**src/rtl/blink_scheduler.sv**
```systemverilog
// rtl/blink_scheduler.sv - one-hot status output walk driven by a prescaled phase counter (optional pause: BLINK_SCHED_PAUSE_EN)
module blink_scheduler #(
    parameter int WIDTH  = 26,
    parameter int NPHASE = 4
) (
    input  logic                      CLK,
    input  logic                      RESETN,
    input  logic                      START,
    input  logic                      STOP,
    input  logic                      ONESHOT,
    input  logic [WIDTH-1:0]          DIV,
`ifdef BLINK_SCHED_PAUSE_EN
    input  logic                      PAUSE,
`endif
    output logic                      BUSY,
    output logic                      DONE,
    output logic                      TICK,
    output logic [$clog2(NPHASE)-1:0] PHASE,
    output logic                      D1,
    output logic                      D2,
    output logic                      DSR,
    output logic                      CTS
);

    localparam int PW = $clog2(NPHASE);
    localparam logic [PW-1:0]     LAST_PHASE = PW'(NPHASE - 1);
    localparam logic [NPHASE-1:0] ONE_HOT0   = NPHASE'(1);

    typedef enum logic [1:0] {
        S_IDLE     = 2'd0,
        S_RUN      = 2'd1,
        S_STOPPING = 2'd2
    } state_t;

    state_t             state_q, state_d;
    logic [WIDTH-1:0]   cnt_q, cnt_d;
    logic [WIDTH-1:0]   div_q, div_d;
    logic               mode_q, mode_d;
    logic [PW-1:0]      phase_q, phase_d;
    logic               busy_q, busy_d;
    logic               done_q, done_d;
    logic               tick_q, tick_d;
    logic [NPHASE-1:0]  leds_q, leds_d;

    logic               run_en;
    logic               terminal;
    logic               finish;

`ifdef BLINK_SCHED_PAUSE_EN
    assign run_en = !PAUSE;
`else
    assign run_en = 1'b1;
`endif

    assign terminal = (cnt_q == div_q - WIDTH'(1));
    // A terminal count ends the walk when stopping, on a fresh stop, or at the end of a one-shot pass
    assign finish   = (state_q == S_STOPPING) || STOP || (mode_q && (phase_q == LAST_PHASE));

    // State register and all registered outputs
    always_ff @(posedge CLK or negedge RESETN) begin
        if (!RESETN) begin
            state_q <= S_IDLE;
            cnt_q   <= '0;
            div_q   <= WIDTH'(1);
            mode_q  <= 1'b0;
            phase_q <= '0;
            busy_q  <= 1'b0;
            done_q  <= 1'b0;
            tick_q  <= 1'b0;
            leds_q  <= '0;
        end else begin
            state_q <= state_d;
            cnt_q   <= cnt_d;
            div_q   <= div_d;
            mode_q  <= mode_d;
            phase_q <= phase_d;
            busy_q  <= busy_d;
            done_q  <= done_d;
            tick_q  <= tick_d;
            leds_q  <= leds_d;
        end
    end

    // Next-state and next-output logic; DONE and TICK default low so they only ever pulse
    always_comb begin
        state_d = state_q;
        cnt_d   = cnt_q;
        div_d   = div_q;
        mode_d  = mode_q;
        phase_d = phase_q;
        busy_d  = busy_q;
        done_d  = 1'b0;
        tick_d  = 1'b0;
        leds_d  = leds_q;
        case (state_q)
            S_IDLE: begin
                if (START && !STOP) begin
                    div_d   = (DIV == '0) ? WIDTH'(1) : DIV;
                    mode_d  = ONESHOT;
                    cnt_d   = '0;
                    phase_d = '0;
                    busy_d  = 1'b1;
                    leds_d  = ONE_HOT0;
                    state_d = S_RUN;
                end
            end
            S_RUN, S_STOPPING: begin
                if (run_en && terminal) begin
                    cnt_d  = '0;
                    tick_d = 1'b1;
                    if (finish) begin
                        state_d = S_IDLE;
                        phase_d = '0;
                        busy_d  = 1'b0;
                        done_d  = 1'b1;
                        leds_d  = '0;
                    end else begin
                        phase_d = phase_q + PW'(1);
                        leds_d  = ONE_HOT0 << phase_d;
                    end
                end else begin
                    if (run_en) begin
                        cnt_d = cnt_q + WIDTH'(1);
                    end
                    if (state_q == S_RUN && STOP) begin
                        state_d = S_STOPPING;
                    end
                end
            end
            default: begin
                state_d = S_IDLE;
            end
        endcase
    end

    assign BUSY  = busy_q;
    assign DONE  = done_q;
    assign TICK  = tick_q;
    assign PHASE = phase_q;
    assign D1    = leds_q[0];
    assign D2    = leds_q[1];
    assign DSR   = leds_q[2];
    assign CTS   = leds_q[3];

endmodule

```
**config.mk**
```make
export PLATFORM = ihp-sg13g2
export DESIGN_NAME = blink_scheduler
export DESIGN_NICKNAME = d
export VERILOG_FILES = /design/src/rtl/blink_scheduler.sv
export SDC_FILE = /design/constraint.sdc
export NUM_CORES = 1
export LEC_CHECK = 0
export BUFFER_PORTS_ARGS = -buffer_cell sg13g2_buf_4
export CAP_MARGIN = 10
export CORE_ASPECT_RATIO = 0.75
export CORE_UTILIZATION = 60
export DETAILED_ROUTE_END_ITERATION = 10
export PLACE_DENSITY = 0.82
export SLEW_MARGIN = 30
export SYNTH_ARGS = -nofsm -noshare
export SYNTH_HDL_FRONTEND = slang
export SYNTH_SLANG_ARGS = --single-unit
```
**constraint.sdc**
```tcl
create_clock -name CLK -period 2.7 [get_ports CLK]
set_clock_uncertainty 0.2 [all_clocks]
set_input_delay 0.135 -clock CLK [delete_from_list [all_inputs] [get_ports CLK]]
set_output_delay 0.135 -clock CLK [all_outputs]
set_load 0.03 [all_outputs]
```
; Yosys cells after proc, flatten, opt, wreduce, memory -nomap -nowiden
; Index checks and enable logic that the tools add are counted.
[op_classes]
shifts = 1
n_bitwise = 0
div = 0
n_addsub = 3
n_mux = 26
eq_ne = 9
mul = 0
magnitude_cmp = 0
reduce_logical = 15
[op_table]
columns = cell, n
row1 = 2-to-1 mux 26 bit, 3
row2 = one-hot mux 26 bit (2 select lines), 1
row3 = adder 26 x 1 -> 26 bit (second input constant), 1
row4 = == test 26 bit, 1
row5 = logical NOT 26 bit, 1
row6 = subtractor 26 x 1 -> 26 bit (second input constant), 1
row7 = 2-to-1 mux 2 bit, 7
row8 = 2-to-1 mux 4 bit, 3
row9 = 2-to-1 mux 1 bit, 8
row10 = one-hot mux 2 bit (2 select lines), 2
row11 = one-hot mux 4 bit (2 select lines), 1
row12 = != test 2 bit (second input constant), 3
row13 = != test 3 bit (second input constant), 2
row14 = AND reduction 3 bit, 2
row15 = == test 2 bit (second input constant), 2
row16 = AND reduction 2 bit, 2
row17 = AND reduction 4 bit, 1
row18 = left shift 1 x 2 -> 4 bit (first input constant), 1
row19 = logical AND 1 bit, 3
row20 = adder 2 x 1 -> 2 bit (second input constant), 1
row21 = == test 2 x 1 -> 1 bit (second input constant), 1
row22 = logical NOT 2 bit, 1
row23 = logical OR 1 bit, 2
row24 = one-hot mux 1 bit (2 select lines), 1
row25 = 3 further kinds, 3
[totals]
romBits = 0
latchBits = 0
word_cells = 63
ram_bits = 0
n_memories = 0
reg_bits = 64

; Depth between registers and ports, before layout
; Gate-level depths: netlist (run 1).
[logic_depth]
word_depth = 6
ltp_mapped = 13

; Least setup slack after synthesis (run 1)
; OpenSTA, ideal clock, no wires.
[synth_timing]
kind = reg-to-reg
start = reg div_q[5]
end = reg cnt_q[23]
synth_period_minus_slack_ns = 1.909
slack_ns = 0.791
setup_time_ns = 0.120
path_stages_with_launch = 13
n_path_buf = 4
arrival_ns = 1.589
required_time_ns = 2.380
path_cell_list = dfrbpq_1 > buf_16 > nor4_2 > nand3_1 > nor4_1 > a21o_1 > and4_1 > nand4_1 > buf_4 > o21ai_1 > buf_8 > buf_16 > nor2_2
[synth_via]
elab_chain_cells = 4
[synth_lines]
columns = item, line_no
row1 = "start, declared", 37  ; logic [WIDTH-1:0] div_q, div_d;
row2 = "start signal, assigned", 74  ; div_q <= div_d;
row3 = subtractor 26 x 1 -> 26 bit, 55  ; assign terminal = (cnt_q == div_q - WIDTH'(1));
row4 = == test 26 bit, 55
row5 = 2-to-1 mux 26 bit, 108  ; if (run_en && terminal) begin
row6 = one-hot mux 26 bit (2 select lines), 95  ; case (state_q)
row7 = "end signal, assigned", 73  ; cnt_q <= cnt_d;
row8 = "end, declared", 36  ; logic [WIDTH-1:0] cnt_q, cnt_d;
; Every way passes these cells.
; A chain may end at the register's enable or synchronous reset.

; Final worst setup path (run 1)
[layout_timing]
start = reg div_q[5]
end = reg cnt_q[5]
; Same word-level chain as after synthesis.

==> run metrics, run 1 <==
failing checks=max-fanout violations; Synth Flop Type=dfrbpq_1; row count=24; pwr/cell area=399 nW/um^2; Chip Width=161 um; largest net degree at the start of global routing=17; Finish-stage setup viols=0; RSZ-0062 raised after global routing=no; GRT Total Usage=0.0921; Die ar.=20900 um^2; Hold WC Path Type=reg -> reg; vias in the first global route=3345; Max IR drop VDD=5150 uV; Layout Nets=526; Slew @ Worst Pin=342 ps; total power=3.35 mW; drt total wl=13400 um; Synth area leader=dfrbpq_1; Syn. warnings=1; worst endpoint data arrival time=2430 ps; Post-route DRC=0; worst skew pair latency=330 ps; Layout fillers=480; NetSw=0.872 mW; Seq/Total Area, Yosys=0.438; core region area=11400 um^2; vias per inst=6.46; maxcap violations=0; Final Max Slew Viols=0; initial antenna violation count=0; CP Max Fanout=8; multi-input logic area=3570 um^2; Flop pwr share=0.551; switching part of the total power=0.260; CP required=2700 ps; die span in y=130 um; P_leak=256 nW; Int Pwr=2.48 mW; initial DRC count=229; global-route wire length before repair=21600 um; synthesized net count=446; Tapcells=0; post-route clock period utilization=0.899; Root Driver=buf_4; Post-CTS Resized=0; top cells by area, synth=dfrbpq_1 44%, mux2_1 8.4%, xnor2_1 5.1%; Hold-fix buffers, CTS=30; share of the synthesized area in the top cell type=0.438; cell count after synthesis=415; DP Wirelength=9920 um; critical path endpoint category=flop; grt total ovfl=0; Worst setup SP type=flop; max-fanout violation count=1; via count=3186; worst setup path category=reg -> reg; Clk pin slew, worst setup/hold paths=30 ps; setup bufs post-CTS=0; register bit total from synthesis=64; Hold Vio Cnt, Final=0; relative slew slack=0.863; Cell Area, Synth=7150 um^2; DRT antenna net count=0; CTS tree=done; Pre-Repair DR Iteration Count=4; layout cell share with drive strength beyond 1=0.176; Layout area overhead=17.4%; Sink Count=64; starting density of the core=0.627; diode count=0; status=complete, but fails checks; Max Buffers Root-to-Sink=2; Reg area=3140 um^2; WL/cell=27.2 um; min cycle time layout=2430 ps; GPL Wtd Cong=0.492; H-tree depth=4; syn_area_per_cell=17.2 um^2; Peak Freq=412 MHz; Num CTS Buffers=17; clock power share=0.212; Yosys cell types=34; Logic pwr share=0.237; IO buf count=39; Ports=40; Sum Neg Setup Slack=0 ps
==> worst max-delay path, stage by stage (launching register included) <==
cell,delay [ps]
dfrbpq_1,250
nor4_2,200
nand3_1,220
nor4_2,250
nand4_1,160
nand3_1,100
nand4_1,210
o21ai_1,250
buf_8,140
buf_1,230
nor2_2,90
==> kinds of logic (layout without fill, tap and decap cells) <==
kind of cell              after synthesis  count (layout)  share of synthesized area
AOI/OAI and AO/OA                      34              34                     0.0487
DFF                                    64              64                      0.438
xor gates and xnor gates               45              45                     0.0914
buffers and inverters                  42             120                     0.0617
and+or+nand+nor                       197             197                      0.276
muxes                                  33              33                     0.0837
==> registers in the layout, summed over array words and instances, names as in the netlist <==
signal / flops
DONE: 1
TICK: 1
cnt_q: 26
PHASE: 2
state_q: 2
div_q: 26
mode_q: 1
BUSY: 1
leds_q: 4
==> metal layers <==
layer / share of wire / GRT usage / vias up / routed length (um)
Metal1: - / - / 1656 / -
Metal2: 0.52 / 0.233 / 1453 / 6990
Metal3: 0.45 / 0.145 / 77 / 5990
Metal4: 0.030 / 0.00251 / 0 / 404
Metal5: 0 / 0 / - / 0
==> final timing paths <==
path,startpoint,endpoint,slack [ps],depth (start not counted)
worst max-delay path,div_q[5]$_DFFE_PN0P_,cnt_q[5]$_DFFE_PN0P_,270,10
worst min-delay path,BUSY$_DFFE_PN0P_,BUSY$_DFFE_PN0P_,120,2
worst max register to register,div_q[5]$_DFFE_PN0P_,cnt_q[5]$_DFFE_PN0P_,270,10
worst min register to register,BUSY$_DFFE_PN0P_,BUSY$_DFFE_PN0P_,120,2
max in group asynchronous,RESETN,cnt_q[16]$_DFFE_PN0P_,1400,5
min in group asynchronous,RESETN,leds_q[2]$_DFFE_PN0P_,180,2
==> placed cells by master, fill, tap and decap left out, types with 2 or more instances in the layout <==
master         instances
a21oi_1               10
and4_1                 7
nor2b_1               11
dfrbpq_1              64
a221oi_1               2
nand3_1               22
or4_1                  3
nand3b_1               3
and2_1                11
nor4_2                 5
xor2_1                20
o21ai_1               10
buf_4                 40
nand2b_1               9
a22oi_1                8
and3_1                 5
dlygate4sd3_1         30
buf_1                 19
or2_1                  7
mux2_1                33
nor3_2                 3
nor2_1                27
nor3_1                16
nand2_1               17
xnor2_1               25
a21o_1                 4
nand4_1               16
inv_1                 14
nor4_1                12
nor2_2                21
buf_8                 17
==> metrics by stage <==
| step | worst slack [ps] | hold WS, ps | cell area (um^2) | instances | utilization |
|---|---|---|---|---|---|
| 5_1_grt | 70.5 | 127 | 8400 | 493 | 0.736 |
| 3_5_place_dp | 331 | 105 | 7510 | 446 | 0.659 |
| 2_1_floorplan | 791 | 32.0 | 7150 | 415 | - |
| 6_report | 274 | 117 | 8400 | 493 | 0.736 |
| 3_3_place_gp | 422 | 95.0 | 7510 | 446 | 0.659 |
| 4_1_cts | 298 | 118 | 8400 | 493 | 0.736 |
==> synthesized netlist by cell type (all sizes together), types with 14 or more instances <==
library cell  instances
xnor2                25
nand2                17
nand4                16
nor3                 19
dfrbpq               64
nand3                22
buf                  28
mux2                 33
inv                  14
nor4                 17
nor2                 48
xor2                 20
==> layout make-up <==
| type | count | share of cell area |
|---|---|---|
| multi-input combinational | 309 | 0.426 |
| sequential | 64 | 0.373 |
| timing repair buffer | 89 | 0.145 |
| clock buffer | 17 | 0.0467 |
| inverter | 14 | 0.00908 |
==> power by group through the flow <==
stage / registers [mW] / clock network [mW] / logic, mW
4_1_cts: 1.84 / 0.718 / 0.784
3_3_place_gp: 1.84 / 0 / 0.716
5_1_grt: 1.88 / 0.759 / 0.875
3_5_place_dp: 1.85 / 0 / 0.747
2_1_floorplan: 1.75 / 0 / 0.694
6_report: 1.85 / 0.710 / 0.792
No activity file was read; power rests on OpenSTA's default activity.
==> run 2: changes to the inputs <==
--- a/config.mk
+++ b/config.mk
@@ -5,11 +5,11 @@
 export SDC_FILE = /design/constraint.sdc
 export NUM_CORES = 1
 export LEC_CHECK = 0
-export BUFFER_PORTS_ARGS = -buffer_cell sg13g2_buf_4
 export CAP_MARGIN = 10
 export CORE_ASPECT_RATIO = 0.75
-export CORE_UTILIZATION = 60
+export CORE_UTILIZATION = 63
 export DETAILED_ROUTE_END_ITERATION = 10
+export DONT_BUFFER_PORTS = 1
 export PLACE_DENSITY = 0.82
 export SLEW_MARGIN = 30
 export SYNTH_ARGS = -nofsm -noshare
==> run 2 against run 1 <==
Largest power group unchanged. Worst hold slack worse by 66 ps. Maximum frequency is 2.8% higher. Critical path type unchanged. The run still ends with max-fanout violations unresolved. Clock power fell by 1%. Largest cell class unchanged.
==> run metrics, run 2 (synthesis gave the netlist of run 1 again) <==
die span in y=127 um; drt total wl=13400 um; most frequent cells in the layout=64 x dfrbpq_1, 33 x mux2_1, 31 x dlygate4sd3_1, 27 x nor2_1, 25 x xnor2_1; Post-CTS Resized=0; pwr/cell area=423 nW/um^2; Chip Width=158 um; fin worst setup slack=339 ps; Num CTS Buffers=17; Hold WC Path Type=in -> reg; vias per inst=6.89; Layout fillers=477; Sum Neg Setup Slack=0 ps; status=complete, but fails checks; RSZ-0062 raised after global routing=no; core region area=11100 um^2; critical path endpoint category=flop; DRT antenna net count=0; CP Max Fanout=8; Ports=40; DP Wirelength=9590 um; leading registers by flop count=cnt_q: 26 flops, div_q: 26 flops, leds_q: 4 flops; largest net degree at the start of global routing=65; maxcap violations=0; Sink Count=64; P_leak=262 nW; initial antenna violation count=0; Max IR drop VDD=4930 uV; Finish-stage setup viols=0; Final Max Slew Viols=0; min cycle time layout=2360 ps; Layout area overhead=9.52%; via count=3135; worst skew pair latency=330 ps; Pre-Repair DR Iteration Count=4; max-fanout violation count=1; Clk pin slew, worst setup/hold paths=30 ps; Tapcells=0; worst setup path category=reg -> reg; Hold Vio Cnt, Final=0; layout cell share with drive strength beyond 1=0.105; Root Driver=buf_4; diode count=0; IO buf count=0; WL/cell=29.4 um; relative slew slack=0.837; post-route clock period utilization=0.874; Layout Nets=488; Slew @ Worst Pin=409 ps; H-tree depth=4; vias in the first global route=3070; pre-CTS setup slack=373 ps; Peak Freq=424 MHz; global-route wire length before repair=20100 um; GPL Wtd Cong=0.496; CP required=2700 ps; GRT Total Usage=0.0894; Worst setup SP type=flop; Die ar.=20100 um^2; commonest non-fill, non-tap cell in the layout=dfrbpq_1; worst endpoint data arrival time=2370 ps; initial DRC count=208; failing checks=max-fanout violations; CTS tree=done; Post-route DRC=0; row count=24; total power=3.31 mW; Max Buffers Root-to-Sink=2; post-layout util=0.705; starting density of the core=0.644; grt total ovfl=0
[run 2: cell count changes in the layout (fill, tap and decap cells not counted), sizes merged]
cell	previous run	this run
dlygate4sd3	30	31
buf	76	37
[run 2: what timing repair did]
item                                   in CTS  in global routing
setup buffers                               0                  0
hold buffers                               31                  0
endpoints found under the hold margin     102                  0
[run 2: worst paths after layout]
kind | from | endpoint | slack, ps | depth (start not counted)
max | div_q[3]$_DFFE_PN0P_ | cnt_q[4]$_DFFE_PN0P_ | 340 | 10
min | START | cnt_q[0]$_DFFE_PN0P_ | 50 | 4
max reg2reg | div_q[3]$_DFFE_PN0P_ | cnt_q[4]$_DFFE_PN0P_ | 340 | 10
min reg2reg | mode_q$_DFFE_PN0P_ | mode_q$_DFFE_PN0P_ | 130 | 1
max in group asynchronous | RESETN | PHASE[0]$_DFFE_PN0P_ | 1360 | 4
min in group asynchronous | RESETN | div_q[22]$_DFFE_PN0P_ | 330 | 2
[run 2: metal layers]
layer | vias up | GRT usage | wire [um]
Metal1 | 1580 | - | -
Metal2 | 1453 | 0.216 | 6610
Metal3 | 100 | 0.149 | 6170
Metal4 | 2 | 0 | 569
Metal5 | - | 0 | 25
[run 2: power breakdown]
group | switching [mW] | internal [mW]
Combinational | 0.370 | 0.382
Clock | 0.257 | 0.445
Sequential | 0.236 | 1.62
Total | 0.863 | 2.45
[run 2: stage by stage]
step | std cells | hold slack [ps] | cell area, um^2
floorplan | 415 | 32.0 | 7150
global placement | 397 | 61.1 | 6860
detailed placement | 397 | 55.1 | 6860
CTS | 445 | 34.4 | 7760
global route | 455 | 51.6 | 7830
finish | 455 | 51.6 | 7830
[run 2: final cells by class]
| type | instances | area [um^2] | share of cell area |
|---|---|---|---|
| multi-input cells | 309 | 3570 | 0.456 |
| flip-flops and latches | 64 | 3140 | 0.400 |
| repair buffers | 51 | 653 | 0.0834 |
| clock buffers | 17 | 392 | 0.0500 |
| inverters | 14 | 76.2 | 0.00973 |
[run 2: worst max-delay path, stage by stage, from the launching register on]
cell	delay [ps]
dfrbpq_1	230
nor4_2	210
nand3_1	210
nor4_2	270
nand4_1	170
nand3_1	120
nand4_1	180
o21ai_1	150
buf_1	170
buf_1	250
nor2_2	80
==> run 3: changes to the inputs <==
--- a/config.mk
+++ b/config.mk
@@ -7,10 +7,11 @@
 export LEC_CHECK = 0
 export CAP_MARGIN = 10
 export CORE_ASPECT_RATIO = 0.75
-export CORE_UTILIZATION = 63
+export CORE_UTILIZATION = 64
+export CTS_BUF_LIST = sg13g2_buf_8
 export DETAILED_ROUTE_END_ITERATION = 10
 export DONT_BUFFER_PORTS = 1
-export PLACE_DENSITY = 0.82
+export PLACE_DENSITY = 0.83
 export SLEW_MARGIN = 30
 export SYNTH_ARGS = -nofsm -noshare
 export SYNTH_HDL_FRONTEND = slang
==> run 3 against run 2 <==
The flow still finishes with violations (max-fanout violations). Routed wire length is 2.4% higher. Setup slack worse by 72 ps. Via count is 0.61% higher. Sequential power hardly changed. Register-to-register slack worse by 70 ps. Core utilization is 3.6 points higher. Maximum frequency is 3.0% lower. Non-clock buffer count is 1 lower. First-iteration DRC count is 11% lower. Sequential share of layout area hardly changed.
==> run metrics, run 3 (synthesis gave the netlist of run 1 again) <==
hold slack=11.3 ps; Post-route DRC=0; Post-CTS Resized=0; design area=7820 um^2; DP Wirelength=9340 um; failing checks=max-fanout violations; via count=3154; CP required=2600 ps; dpl cells=397; Clk pin slew, worst setup/hold paths=30 ps; worst skew pair latency=220 ps; worst setup path category=reg -> reg; commonest non-fill, non-tap cell in the layout=dfrbpq_1; CTS tree=done; critical path endpoint category=flop; initial DRC count=185; Sink Count=64; pre-CTS setup slack=332 ps; Pre-Repair DR Iteration Count=5; Routed Metal3 length=6230 um; Worst setup SP type=flop; RSZ-0062 raised after global routing=no; relative slew slack=0.877; Die ar.=19900 um^2; Layout area overhead=9.39%; P_leak=226 nW; Layout Nets=487; Hold WC Path Type=in -> reg; Sum Neg Setup Slack=0 ps; row count=23; Slew @ Worst Pin=309 ps; status=complete, but fails checks; post-layout util=0.741; Max IR drop VDD=8400 uV; IO buf count=0; largest net degree at the start of global routing=65; worst endpoint data arrival time=2330 ps; most frequent cells in the layout=64 x dfrbpq_1, 33 x mux2_1, 30 x dlygate4sd3_1, 27 x nor2_1, 25 x xnor2_1; global-route wire length before repair=21400 um; vias per inst=6.95; DR top layer=Metal4; min cycle time layout=2430 ps; Num CTS Buffers=17; Ports=40; core region area=10600 um^2; total power=3.33 mW; fin worst setup slack=267 ps; max-fanout violation count=1; layout cell share with drive strength beyond 1=0.104; leading registers by flop count=cnt_q: 26 flops, div_q: 26 flops, leds_q: 4 flops; initial antenna violation count=0; Post-DP Area=6860 um^2; GRT Total Usage=0.0953; GPL Wtd Cong=0.498; grt total ovfl=0; drt total wl=13700 um; vias in the first global route=3162; Max Buffers Root-to-Sink=2; Peak Freq=411 MHz; starting density of the core=0.677; H-tree depth=4; Tapcells=0; CP Max Fanout=8; Hold Vio Cnt, Final=0; maxcap violations=0; die span in y=127 um; DRT antenna net count=0; Final Max Slew Viols=0; DR WL Metal4=550 um; DRT Metal2 WL=6910 um; WL/cell=30.2 um; diode count=0; post-route clock period utilization=0.901; Finish-stage setup viols=0; Root Driver=buf_8; Chip Width=157 um; pwr/cell area=426 nW/um^2; Post-Layout Cell Count=454
## run 3: cell types whose count changed in the layout (fill, tap and decap cells not counted), sizes merged
cell         before  now
dlygate4sd3      31   30
## run 3: per-layer routing
metal,track usage,vias to the layer above
Metal5,0,-
Metal4,0.000920,0
Metal3,0.152,123
Metal2,0.237,1451
Metal1,-,1580
## run 3: path summary, 6_finish.rpt
| kind | startpoint | end | slack (ps) | cells after the start |
|---|---|---|---|---|
| worst max-delay path | div_q[3]$_DFFE_PN0P_ | cnt_q[4]$_DFFE_PN0P_ | 270 | 10 |
| worst min-delay path | START | mode_q$_DFFE_PN0P_ | 10 | 2 |
| worst max register to register | div_q[3]$_DFFE_PN0P_ | cnt_q[4]$_DFFE_PN0P_ | 270 | 10 |
| worst min register to register | mode_q$_DFFE_PN0P_ | mode_q$_DFFE_PN0P_ | 130 | 1 |
| max in group asynchronous | RESETN | BUSY$_DFFE_PN0P_ | 1210 | 4 |
| min in group asynchronous | RESETN | leds_q[3]$_DFFE_PN0P_ | 400 | 2 |
## run 3: layout make-up
type / instances / area (um^2)
Multi-Input combinational cell: 309 / 3570
Sequential cell: 64 / 3140
Fill cell: 436 / 2740
Timing Repair Buffer: 50 / 635
Clock buffer: 17 / 401
Inverter: 14 / 76.2
## run 3: worst max-delay path, cell delays in order, from the launching register on
cell and delay [ps]:
dfrbpq_1 230, nor4_2 210, nand3_1 230, nor4_2 270, nand4_1 150, nand3_1 100, nand4_1 180, o21ai_1 150
buf_1 230, buf_1 280, nor2_2 80
## run 3: repair_timing
item,4_1_cts,5_1_grt
endpoints found under the hold margin,100,0
endpoints found under the setup margin,0,0
setup buffers,0,0
hold buffers,30,0
## run 3: power breakdown
group | switching [mW] | internal (mW) | total, mW
clock network | 0.268 | 0.457 | 0.725
logic | 0.362 | 0.382 | 0.744
registers | 0.241 | 1.62 | 1.86
